==> config.mk <==
export PLATFORM = ihp-sg13g2
export DESIGN_NAME = tl_egress_merger_flat
export DESIGN_NICKNAME = d
export VERILOG_FILES = /design/src/rtl/tl_egress_merger_if.sv /design/src/rtl/tl_egress_merger.sv /design/src/flat_wrapper.sv
export SDC_FILE = /design/constraint.sdc
export NUM_CORES = 1
export LEC_CHECK = 0
export BUFFER_PORTS_ARGS = -buffer_cell sg13g2_buf_2
export CAP_MARGIN = 20
export CORE_ASPECT_RATIO = 1.2
export CORE_MARGIN = 22
export CORE_UTILIZATION = 53
export CTS_CLUSTER_SIZE = 4
export DETAILED_ROUTE_END_ITERATION = 6
export PLACE_DENSITY = 0.8
export RECOVER_POWER = 25
export SLEW_MARGIN = 20
export SYNTH_ARGS = -nofsm -noshare
export SYNTH_HDL_FRONTEND = slang
export SYNTH_SLANG_ARGS = --single-unit
==> constraint.sdc <==
create_clock -name clk -period 1.66 [get_ports clk]
set_input_delay 0.083 -clock clk [delete_from_list [all_inputs] [get_ports clk]]
set_output_delay 0.083 -clock clk [all_outputs]
set_load 0.02 [all_outputs]
==> src/rtl/tl_egress_merger_if.sv <==
// Handshake bundle between the four class queues, the merger and the downstream link FIFO.
// The merger attaches through the slave modport; the queue/link environment uses master.
interface tl_egress_merger_if #(
    parameter int unsigned WIDTH = 12
);
    logic             empty0, empty1, empty2, empty3;
    logic [WIDTH-1:0] data_in0, data_in1, data_in2, data_in3;
    logic             pop0, pop1, pop2, pop3;
    logic             alm_full_dn;
    logic             push_out;
    logic [WIDTH-1:0] data_out;

    modport slave (
        input  empty0, empty1, empty2, empty3,
        input  data_in0, data_in1, data_in2, data_in3,
        input  alm_full_dn,
        output pop0, pop1, pop2, pop3,
        output push_out, data_out
    );

    modport master (
        output empty0, empty1, empty2, empty3,
        output data_in0, data_in1, data_in2, data_in3,
        output alm_full_dn,
        input  pop0, pop1, pop2, pop3,
        input  push_out, data_out
    );
endinterface

==> src/rtl/tl_egress_merger.sv <==
// Round-robin merger of four class queues onto one downstream FIFO, with a two-stage
// pop/push pipeline and per-class forwarded-word counters.
module tl_egress_merger #(
    parameter int unsigned WIDTH = 12,
    parameter int unsigned CNT_W = 5
) (
    input  logic                clk,
    input  logic                reset,
    input  logic                init,
    tl_egress_merger_if.slave   bus,
    input  logic [1:0]          idx,
    output logic [CNT_W-1:0]    count,
    output logic                count_valid,
    output logic [1:0]          state
);
    localparam logic [1:0] ST_INIT   = 2'd0;
    localparam logic [1:0] ST_IDLE   = 2'd1;
    localparam logic [1:0] ST_ACTIVE = 2'd2;

    logic [1:0]       state_q, state_d;
    logic [1:0]       rr_ptr_q;
    logic             s1_vld_q;
    logic [1:0]       s1_cls_q;
    logic             push_q;
    logic [WIDTH-1:0] dout_q;
    logic [CNT_W-1:0] cnt_q [4];

    logic [3:0]       empty_v;
    logic [WIDTH-1:0] din [4];
    logic             grant_vld;
    logic [1:0]       grant_cls;
    logic [1:0]       cand;

    assign empty_v = {bus.empty3, bus.empty2, bus.empty1, bus.empty0};
    assign din[0]  = bus.data_in0;
    assign din[1]  = bus.data_in1;
    assign din[2]  = bus.data_in2;
    assign din[3]  = bus.data_in3;

    // First non-empty queue at or after rr_ptr wins.
    always_comb begin
        grant_vld = 1'b0;
        grant_cls = rr_ptr_q;
        cand      = rr_ptr_q;
        if (state_q == ST_ACTIVE && !bus.alm_full_dn && !init) begin
            for (int i = 0; i < 4; i++) begin
                cand = rr_ptr_q + 2'(i);
                if (!grant_vld && !empty_v[cand]) begin
                    grant_vld = 1'b1;
                    grant_cls = cand;
                end
            end
        end
    end

    always_comb begin
        state_d = state_q;
        if (init) begin
            state_d = ST_INIT;
        end else begin
            case (state_q)
                ST_INIT:   state_d = ST_IDLE;
                ST_IDLE:   if (!(&empty_v)) state_d = ST_ACTIVE;
                ST_ACTIVE: if ((&empty_v) && !s1_vld_q && !push_q) state_d = ST_IDLE;
                default:   state_d = ST_INIT;
            endcase
        end
    end

    always_ff @(posedge clk or posedge reset) begin
        if (reset) begin
            state_q  <= ST_INIT;
            rr_ptr_q <= 2'd0;
            s1_vld_q <= 1'b0;
            s1_cls_q <= 2'd0;
            push_q   <= 1'b0;
            dout_q   <= '0;
            for (int k = 0; k < 4; k++) cnt_q[k] <= '0;
        end else begin
            state_q <= state_d;
            // init discards in-flight words and clears counters on the same edge.
            if (init || state_q == ST_INIT) begin
                rr_ptr_q <= 2'd0;
                s1_vld_q <= 1'b0;
                s1_cls_q <= 2'd0;
                push_q   <= 1'b0;
                for (int k = 0; k < 4; k++) cnt_q[k] <= '0;
            end else begin
                s1_vld_q <= grant_vld;
                s1_cls_q <= grant_cls;
                push_q   <= s1_vld_q;
                if (grant_vld) rr_ptr_q <= grant_cls + 2'd1;
                if (s1_vld_q) begin
                    dout_q          <= din[s1_cls_q];
                    cnt_q[s1_cls_q] <= cnt_q[s1_cls_q] + CNT_W'(1);
                end
            end
        end
    end

    assign bus.pop0     = grant_vld && (grant_cls == 2'd0);
    assign bus.pop1     = grant_vld && (grant_cls == 2'd1);
    assign bus.pop2     = grant_vld && (grant_cls == 2'd2);
    assign bus.pop3     = grant_vld && (grant_cls == 2'd3);
    assign bus.push_out = push_q;
    assign bus.data_out = dout_q;
    assign count        = cnt_q[idx];
    assign count_valid  = (state_q == ST_IDLE);
    assign state        = state_q;
endmodule

==> src/flat_wrapper.sv <==
// flat-port wrapper written by rule: the top's interface ports become plain ports
module tl_egress_merger_flat 
#(
    parameter int unsigned WIDTH = 12,
    parameter int unsigned CNT_W = 5
)
  (clk, reset, init, idx, count, count_valid, state, bus_empty0, bus_empty1, bus_empty2, bus_empty3, bus_data_in0, bus_data_in1, bus_data_in2, bus_data_in3, bus_alm_full_dn, bus_pop0, bus_pop1, bus_pop2, bus_pop3, bus_push_out, bus_data_out);
  tl_egress_merger_if #(.WIDTH(WIDTH)) bus_i ();
  input  logic clk;
  input  logic reset;
  input  logic init;
  input  logic [1:0] idx;
  output logic [CNT_W-1:0] count;
  output logic count_valid;
  output logic [1:0] state;
  input wire logic [$bits(bus_i.empty0)-1:0] bus_empty0;
  input wire logic [$bits(bus_i.empty1)-1:0] bus_empty1;
  input wire logic [$bits(bus_i.empty2)-1:0] bus_empty2;
  input wire logic [$bits(bus_i.empty3)-1:0] bus_empty3;
  input wire logic [$bits(bus_i.data_in0)-1:0] bus_data_in0;
  input wire logic [$bits(bus_i.data_in1)-1:0] bus_data_in1;
  input wire logic [$bits(bus_i.data_in2)-1:0] bus_data_in2;
  input wire logic [$bits(bus_i.data_in3)-1:0] bus_data_in3;
  input wire logic [$bits(bus_i.alm_full_dn)-1:0] bus_alm_full_dn;
  output wire logic [$bits(bus_i.pop0)-1:0] bus_pop0;
  output wire logic [$bits(bus_i.pop1)-1:0] bus_pop1;
  output wire logic [$bits(bus_i.pop2)-1:0] bus_pop2;
  output wire logic [$bits(bus_i.pop3)-1:0] bus_pop3;
  output wire logic [$bits(bus_i.push_out)-1:0] bus_push_out;
  output wire logic [$bits(bus_i.data_out)-1:0] bus_data_out;
  assign bus_i.empty0 = bus_empty0;
  assign bus_i.empty1 = bus_empty1;
  assign bus_i.empty2 = bus_empty2;
  assign bus_i.empty3 = bus_empty3;
  assign bus_i.data_in0 = bus_data_in0;
  assign bus_i.data_in1 = bus_data_in1;
  assign bus_i.data_in2 = bus_data_in2;
  assign bus_i.data_in3 = bus_data_in3;
  assign bus_i.alm_full_dn = bus_alm_full_dn;
  assign bus_pop0 = bus_i.pop0;
  assign bus_pop1 = bus_i.pop1;
  assign bus_pop2 = bus_i.pop2;
  assign bus_pop3 = bus_i.pop3;
  assign bus_push_out = bus_i.push_out;
  assign bus_data_out = bus_i.data_out;
  tl_egress_merger #(.WIDTH(WIDTH), .CNT_W(CNT_W)) u_core (.clk(clk), .reset(reset), .init(init), .bus(bus_i), .idx(idx), .count(count), .count_valid(count_valid), .state(state));
endmodule
==> results.json, run 1 <==
{
  "critical_path_required_ns": 1.58,
  "yosysTopAreaCellShare": 0.439,
  "cp_common_cell": "buf_2",
  "syn_area_um2": 4460,
  "grt_first_pass_wirelength_mm": 13.8,
  "path_max_fanout": 4,
  "holdPathStages": 4,
  "status": "finished, final reports clean",
  "die_area_um2": 18500,
  "hpwl_mm": 7.74,
  "cp_cell_sequence": "dlygate4sd3_1, buf_2, or2_1, or4_1, a21oi_1, o21ai_1, a221oi_1, buf_2",
  "startpoint_type": "input pin",
  "drt_iter0_drc": 117,
  "antenna_cells": 0,
  "fin_crit_ns": 1.42,
  "grt_antenna_before_repair": 0,
  "pwr_density_cell_nw_per_um2": 392,
  "clockRootBuffer": "buf_4",
  "ys.flop_type": "dfrbpq_1",
  "skew_ns": 0.00574,
  "layout-drive-gt1-share": 0.294,
  "worstReg2RegEnd": "u_core.bus.data_out[11]$_DFFE_PP0P_",
  "nets": 387,
  "r2r_setup_slack_ns": 0.39,
  "ff2ff_path_depth": 4,
  "detailedPlace.worstSlack_ns": 0.398,
  "cts_made_buffers": 9,
  "nWellTaps": 0,
  "yosysSeqAreaShare": 0.439,
  "syn_inst": 227,
  "setup_viol": 0,
  "start_util": 0.544,
  "ctsResizeCount": 0,
  "slowest_delay_ns": 0.36,
  "leakagePower_uw": 0.208,
  "yosysUniqueCellTypes": 32,
  "num-fill-cells": 406,
  "htreeDepth": 3,
  "whs_endpoint": "u_core.s1_vld_q$_DFF_PP0_",
  "crit_type": "input pin to primary output",
  "top_level_ports": 83,
  "drtPass1Iterations": 4,
  "max_freq_mhz": 703,
  "via_per_inst": 6.24,
  "grt_start_max_net_pins": 9,
  "post-cts-setup-buffers": 0,
  "setup_slack_ns": 0.237,
  "wire_per_inst_um": 28.3,
  "area_growth_syn_to_layout_pct": 19.8,
  "drv_slew": 0,
  "ys_ff_latch": 40,
  "fp.dieW_um": 128,
  "hold_violations": 0,
  "grt_pass1_vias": 2056,
  "endpoint_kind": "primary output",
  "fin_util": 0.652,
  "cap_violations": 0,
  "synth_area_leaders": "dfrbpq_1 (44%), mux4_1 (18%), nor2_1 (5.7%)",
  "cts_hold_buf": 1,
  "io_buffers": 82,
  "synth_top_area_cell": "dfrbpq_1",
  "grt_usage": 0.0684,
  "syn-num-nets": 285,
  "reg2reg_from": "u_core.s1_cls_q[0]$_DFF_PP0_",
  "yosys.cell_count.top_type": "dfrbpq_1",
  "finalCritPeriodShare": 0.857,
  "clk_path_buf_depth": 2,
  "hold_class": "input pin to flop",
  "arrival_ns": 1.34,
  "cts_tree": "done",
  "routed_wirelength_mm": 9.27,
  "route.detailed.drc": 0,
  "yosysWarningCount": 1,
  "grt_overflow": 0,
  "vias": 2039,
  "cp_slowest_cell": "dlygate4sd3_1",
  "clk_transition_reported_paths_ns": 0.04,
  "synth.avg_cell_area_um2": 19.7,
  "clock-sinks": 40,
  "fp-row-count": 26,
  "rsz0062_at_grt": "false",
  "ant_nets": 0,
  "core_area_um2": 8210,
  "fin_tns_setup_ns": 0,
  "irDropWorstVdd_v": 0.00259,
  "drv_fanout": 0,
  "min_from": "bus_alm_full_dn",
  "worstMarginPinSlew_ns": 0.339,
  "synth_common_cells": "dfrbpq_1 (40), nor2_1 (35), mux4_1 (21)",
  "relSlewSlack": 0.865,
  "clk_latency_ns": 0.22,
  "die_h_um": 145,
  "place_congestion": 0.578
}
-- per-stage QoR --
stage | std cells | cell area (um2) | hold slack, ns | total power [uW]
final | 327 | 5350 | 0.146 | 2100
after global routing | 327 | 5350 | 0.140 | 2170
after CTS | 327 | 5350 | 0.126 | 2120
after detailed placement | 317 | 5200 | 0.219 | 1720
after global placement | 317 | 5200 | 0.218 | 1710
after floorplan | 227 | 4460 | 0.136 | 1580
-- worst max path at each step --
stage	startpoint	end	slack, ns	cells after the start
6_report	init	bus_pop2	0.24	8
5_1_grt	u_core.rr_ptr_q[1]$_DFFE_PP0P_	bus_pop3	0.13	6
4_1_cts	u_core.rr_ptr_q[1]$_DFFE_PP0P_	bus_pop3	0.24	6
3_5_place_dp	u_core.s1_cls_q[0]$_DFF_PP0_	u_core.bus.data_out[11]$_DFFE_PP0P_	0.40	4
3_3_place_gp	u_core.s1_cls_q[0]$_DFF_PP0_	u_core.bus.data_out[11]$_DFFE_PP0P_	0.43	4
2_1_floorplan	u_core.s1_cls_q[1]$_DFF_PP0_	u_core.bus.data_out[1]$_DFFE_PP0P_	0.52	4
-- logic make-up (layout without fill, tap and decap cells) --
group,count (synthesis),after routing,share of synthesized area
AOI/OAI and AO/OA,32,32,0.0711
xor gates and xnor gates,14,14,0.0455
buffers and inverters,24,124,0.0500
DFF,40,40,0.439
muxes,33,33,0.228
and+or+nand+nor,84,84,0.166
-- placed cells by master (no fill, tap or decap), drive strengths merged, types with 2 or more instances in the layout --
master / netlist / final
nor2b: 5 / 5
buf: 15 / 114
nand3: 2 / 2
xor2: 5 / 5
a21oi: 11 / 11
o21ai: 15 / 15
dfrbpq: 40 / 40
and4: 2 / 2
nand4: 2 / 2
nor3: 4 / 4
inv: 9 / 9
mux4: 21 / 21
xnor2: 9 / 9
and2: 2 / 2
nand2b: 14 / 14
nand2: 9 / 9
a221oi: 4 / 4
nor2: 35 / 35
mux2: 12 / 12
and3: 2 / 2
or2: 4 / 4
-- area by class of cell --
cell class	count	area (um2)	area share
sequential	40	1960	0.366
multi-input combinational	163	2280	0.426
timing repair buffer	106	929	0.174
inverter	9	49.0	0.00916
clock buffer	9	131	0.0244
-- flip-flops by register name (all words and copies together), names as in the netlist --
register / cells
u_core.cnt_q: 20
u_core.bus.data_out: 12
u_core.rr_ptr_q: 2
u_core.s1_cls_q: 2
u_core.state: 2
u_core.bus.push_out: 1
u_core.s1_vld_q: 1
-- report_power, final --
part,switching [uW],total (uW),internal [uW]
clock network,201,400,198
registers,25.6,1420,1390
logic,140,284,144
-- metal layers --
layer   up-vias  routed length [um]  track usage
Metal1     1061                   -            -
Metal2      929                5110        0.186
Metal3       49                3780       0.0957
Metal4        0                 381      0.00149
Metal5        -                   0            0
-- worst max-delay path, delay by kind of cell --
kind | cells | cell delay [ns]
buf+inv | 3 | 0.59
compound gates | 3 | 0.37
simple gates | 2 | 0.31
(Power assumes the default switching activity.)
==> run 2, diff against run 1 <==
--- a/config.mk
+++ b/config.mk
@@ -7,12 +7,15 @@
 export LEC_CHECK = 0
 export BUFFER_PORTS_ARGS = -buffer_cell sg13g2_buf_2
 export CAP_MARGIN = 20
+export CELL_PAD_IN_SITES_DETAIL_PLACEMENT = 2
+export CELL_PAD_IN_SITES_GLOBAL_PLACEMENT = 2
 export CORE_ASPECT_RATIO = 1.2
 export CORE_MARGIN = 22
-export CORE_UTILIZATION = 53
+export CORE_UTILIZATION = 35
 export CTS_CLUSTER_SIZE = 4
 export DETAILED_ROUTE_END_ITERATION = 6
-export PLACE_DENSITY = 0.8
+export MAX_ROUTING_LAYER = Metal4
+export PLACE_DENSITY = 0.79
 export RECOVER_POWER = 25
 export SLEW_MARGIN = 20
 export SYNTH_ARGS = -nofsm -noshare
==> results.json, run 2 (synthesized netlist as in run 1, its figures left out) <==
{
  "crit_type": "flop to primary output",
  "worstMarginPinSlew_ns": 0.356,
  "drtPass1Iterations": 4,
  "netSwitchingPower_uw": 387,
  "critical_path.startpoint": "u_core.rr_ptr_q[1]$_DFFE_PP0P_",
  "cts_made_buffers": 9,
  "fp.dieW_um": 147,
  "post-place-cells": 316,
  "largest_register": "u_core.cnt_q",
  "wl_metal4_um": 95,
  "place_congestion": 0.758,
  "cts_tree": "done",
  "cp_cell_sequence": "buf_2, nor2b_1, o21ai_1, a221oi_1, buf_1, and4_1, buf_2",
  "grt_start_max_net_pins": 9,
  "pwr-share-clk": 0.196,
  "irDropWorstVdd_v": 0.00233,
  "antenna_cells": 0,
  "io_buffers": 82,
  "swShare": 0.183,
  "cp_common_cell": "buf_2",
  "relSlewSlack": 0.858,
  "metal2_length_mm": 6.47,
  "reg2reg_from": "u_core.s1_cls_q[1]$_DFF_PP0_",
  "endpoint_kind": "primary output",
  "fin_crit_ns": 1.52,
  "largest_reg_flops": 20,
  "drt_iter0_drc": 78,
  "clk_transition_reported_paths_ns": 0.04,
  "start_util": 0.359,
  "clk_path_buf_depth": 2,
  "instances_no_fill": 328,
  "path_max_fanout": 7,
  "via_per_inst": 6.30,
  "grt_antenna_before_repair": 0,
  "mostFrequentLayoutCell": "buf_2",
  "fp-row-count": 32,
  "min_from": "bus_alm_full_dn",
  "seq_power_share": 0.669,
  "setup_viol": 0,
  "die_h_um": 168,
  "cp_slowest_cell": "dfrbpq_1",
  "status": "finished, final reports clean",
  "core_area_um2": 12400,
  "arrival_ns": 1.44,
  "drv_slew": 0,
  "leakagePower_uw": 0.458,
  "hold_violations": 0,
  "power_uw": 2110,
  "ant_nets": 0,
  "top_level_ports": 83,
  "rsz0062_at_grt": "false",
  "nets": 388,
  "layout_common_cells": "buf_2 (77), dfrbpq_1 (40), nor2_1 (35), buf_1 (29), mux4_1 (21)",
  "clockRootBuffer": "buf_4",
  "critical_path_required_ns": 1.58,
  "finalCritPeriodShare": 0.917,
  "cap_violations": 0,
  "htreeDepth": 3,
  "grt_usage": 0.0871,
  "max_freq_mhz": 657,
  "grt_first_pass_wirelength_mm": 16.8,
  "die_area_um2": 24700,
  "hold_class": "input pin to flop",
  "p_int_uw": 1730,
  "grt_overflow": 0,
  "layout-drive-gt1-share": 0.274,
  "clk_latency_ns": 0.23,
  "route.detailed.drc": 0,
  "area_growth_syn_to_layout_pct": 19.8,
  "wire_per_inst_um": 34.6,
  "nWellTaps": 0,
  "grt_pass1_vias": 2205,
  "vias": 2068,
  "num-fill-cells": 822,
  "startpoint_type": "flop",
  "drv_fanout": 0,
  "slowest_delay_ns": 0.25,
  "fin_tns_setup_ns": 0,
  "routed-wl-metal3_mm": 4.79,
  "routed_wirelength_mm": 11.4,
  "clock-sinks": 40,
  "pwr_density_cell_nw_per_um2": 395,
  "comb_power_share": 0.135,
  "skew_ns": 0.00572,
  "hpwl_mm": 9.39
}
-- run 2: cell types whose count changed in the layout (fill, tap and decap cells not counted), sizes merged --
| cell | before | now |
|---|---|---|
| buf | 114 | 115 |
-- run 2: area by class of cell --
type	instances	area [um2]	area share
timing repair buffer	107	925	0.173
sequential	40	1960	0.367
clock buffer	9	131	0.0244
inverter	9	49.0	0.00916
multi-input combinational	163	2280	0.427
-- run 2: final timing paths --
kind | cells past startpoint | to | slack, ns
min reg2reg | 1 | u_core.bus.data_out[1]$_DFFE_PP0P_ | 0.32
min in group asynchronous | 2 | u_core.bus.data_out[3]$_DFFE_PP0P_ | 0.16
max | 7 | bus_pop1 | 0.14
min | 4 | u_core.s1_cls_q[0]$_DFF_PP0_ | 0.14
max reg2reg | 6 | u_core.cnt_q[13]$_DFFE_PP0P_ | 0.15
max in group asynchronous | 4 | u_core.cnt_q[18]$_DFFE_PP0P_ | 0.93
-- run 2: critical path, delay by kind of cell, from the launching register on --
kind	cells	cell delay [ns]
AO/OA/AOI/OAI	2	0.30
buffers and inverters	3	0.39
flip-flops	1	0.25
AND/OR/NAND/NOR	2	0.27
-- run 2: metal layers --
| layer | GRT usage | up-vias | part of all wire |
|---|---|---|---|
| Metal4 | 0 | 0 | 0.0084 |
| Metal1 | - | 1070 | - |
| Metal2 | 0.172 | 978 | 0.57 |
| Metal5 | - | - | 0 |
| Metal3 | 0.0889 | 20 | 0.42 |
-- run 2: power groups by stage --
stage / combinational [uW] / clock, uW / sequential (uW)
finish: 285 / 414 / 1410
CTS: 295 / 426 / 1410
global route: 308 / 464 / 1420
floorplan: 122 / 0 / 1460
global placement: 285 / 0 / 1430
detailed placement: 292 / 0 / 1430
-- run 2: repair_timing --
action                                  in CTS  in global routing
hold buffers                                 1                  0
setup buffers                                0                  2
hold endpoints to repair                     2                  0
resized for setup                            0                  0
endpoints found under the setup margin       0                  1
-- run 2: stage by stage --
step            util  instance area [um2]  hold WS, ns  worst slack (ns)
6_report       0.430                 5350        0.138             0.138
5_1_grt        0.430                 5350        0.152            0.0173
4_1_cts        0.430                 5350        0.128             0.121
3_5_place_dp   0.419                 5200        0.228             0.145
3_3_place_gp   0.419                 5200        0.222             0.262
2_1_floorplan      -                 4460        0.136             0.517
==> run 3, diff against run 2 <==
==> constraint.sdc (replaced) <==
create_clock -name clk -period 1.7 [get_ports clk]
set_input_delay 0.085 -clock clk [delete_from_list [all_inputs] [get_ports clk]]
set_output_delay 0.085 -clock clk [all_outputs]
set_load 0.02 [all_outputs]
==> results.json, run 3 (synthesized netlist as in run 1, its figures left out) <==
{
  "crit_type": "flop to primary output",
  "rsz0062_at_grt": "false",
  "worstMarginPinSlew_ns": 0.394,
  "clockRootBuffer": "buf_4",
  "largest_reg_flops": 20,
  "drv_fanout": 0,
  "nets": 385,
  "top_level_ports": 83,
  "status": "finished, final reports clean",
  "cts_tree": "done",
  "grt_antenna_before_repair": 0,
  "clk_path_buf_depth": 2,
  "setup_slack_ns": 0.190,
  "start_util": 0.359,
  "wire_per_inst_um": 34.0,
  "critical_path_required_ns": 1.62,
  "fp-row-count": 32,
  "area_growth_syn_to_layout_pct": 19.4,
  "reg2reg_from": "u_core.s1_cls_q[1]$_DFF_PP0_",
  "arrival_ns": 1.42,
  "relSlewSlack": 0.843,
  "fin_tns_setup_ns": 0,
  "hold_violations": 0,
  "setup_viol": 0,
  "routed-wl-metal3_mm": 4.73,
  "layout_common_cells": "buf_2 (76), dfrbpq_1 (40), nor2_1 (35), buf_1 (26), mux4_1 (21)",
  "io_buffers": 82,
  "pwr_density_cell_nw_per_um2": 386,
  "routed_wirelength_mm": 11.0,
  "place_congestion": 0.768,
  "grt_start_max_net_pins": 9,
  "nWellTaps": 0,
  "startpoint_type": "flop",
  "irDropWorstVdd_v": 0.00506,
  "grt_first_pass_wirelength_mm": 16.4,
  "drtPass1Iterations": 4,
  "drt_iter0_drc": 103,
  "path_max_fanout": 7,
  "route.detailed.drc": 0,
  "die_area_um2": 24700,
  "grt_overflow": 0,
  "htreeDepth": 3,
  "ant_nets": 0,
  "largest_register": "u_core.cnt_q",
  "hold_class": "input pin to flop",
  "leakagePower_uw": 0.460,
  "mostFrequentLayoutCell": "buf_2",
  "core_area_um2": 12400,
  "clock-sinks": 40,
  "drv_slew": 0,
  "grt_pass1_vias": 2142,
  "metal2_length_mm": 6.27,
  "finalCritPeriodShare": 0.888,
  "grt_usage": 0.0845,
  "vias": 1981,
  "cap_violations": 0,
  "min_from": "bus_alm_full_dn",
  "antenna_cells": 0,
  "fin_crit_ns": 1.51,
  "layout-drive-gt1-share": 0.277,
  "skew_ns": 0.00676,
  "cts_made_buffers": 9,
  "critical_path.startpoint": "u_core.rr_ptr_q[1]$_DFFE_PP0P_",
  "hpwl_mm": 9.27,
  "clk_latency_ns": 0.23,
  "clk_transition_reported_paths_ns": 0.04,
  "max_freq_mhz": 662,
  "via_per_inst": 6.10,
  "wl_metal4_um": 38,
  "endpoint_kind": "primary output",
  "detailedPlace.worstSlack_ns": 0.254,
  "fp.dieW_um": 147,
  "die_h_um": 168,
  "ctsResizeCount": 0
}
-- run 3: critical path: stages, from the launching register on --
cell and delay [ns]:
dfrbpq_1 0.26, buf_1 0.17, or2_1 0.10, a21oi_1 0.09, a221oi_1 0.20, and4_1 0.24
buf_2 0.12
-- run 3: path summary, 6_finish.rpt --
path                                                             to  slack, ns  cells after the start
worst min register to register   u_core.bus.data_out[6]$_DFFE_PP0P_       0.32                      1
max in group asynchronous               u_core.cnt_q[5]$_DFFE_PP0P_       0.96                      4
min in group asynchronous       u_core.bus.data_out[11]$_DFFE_PP0P_       0.16                      2
worst max-delay path                                       bus_pop3       0.19                      6
worst max register to register   u_core.bus.data_out[1]$_DFFE_PP0P_       0.24                      5
worst min-delay path                   u_core.s1_cls_q[0]$_DFF_PP0_       0.15                      4
-- run 3: where the power goes --
part           internal (uW)  switching, uW  total, uW
clock                    194            211        405
sequential              1360           22.6       1380
combinational            133            142        275
total                   1680            376       2060
-- run 3: timing repair --
item / 4_1_cts / 5_1_grt
endpoints found under the hold margin: 2 / 0
hold buffers: 1 / 0
setup buffers: 0 / 0
-- run 3: per-stage QoR --
stage                     cells  hold slack [ns]  power, uW  area [um2]   util
after floorplan             227            0.138       1550        4460      -
after global placement      315            0.224       1680        5200  0.418
after detailed placement    315            0.226       1680        5200  0.418
after CTS                   325            0.153       2080        5350  0.430
after global routing        325            0.166       2130        5330  0.429
final                       325            0.152       2060        5330  0.429
-- run 3: routing by layer --
layer   global-route usage  part of all wire  vias up
Metal1                   -                 -     1056
Metal2               0.162              0.57      916
Metal3              0.0895              0.43        9
Metal4                   0            0.0034        0
Metal5                   -                 0        -
-- run 3: cell type report --
| type | instances | area, um2 |
|---|---|---|
| fillers | 825 | 7100 |
| multi-input cells | 163 | 2280 |
| flip-flops and latches | 40 | 1960 |
| repair buffers | 104 | 909 |
| clock buffers | 9 | 131 |
| inverters | 9 | 49.0 |
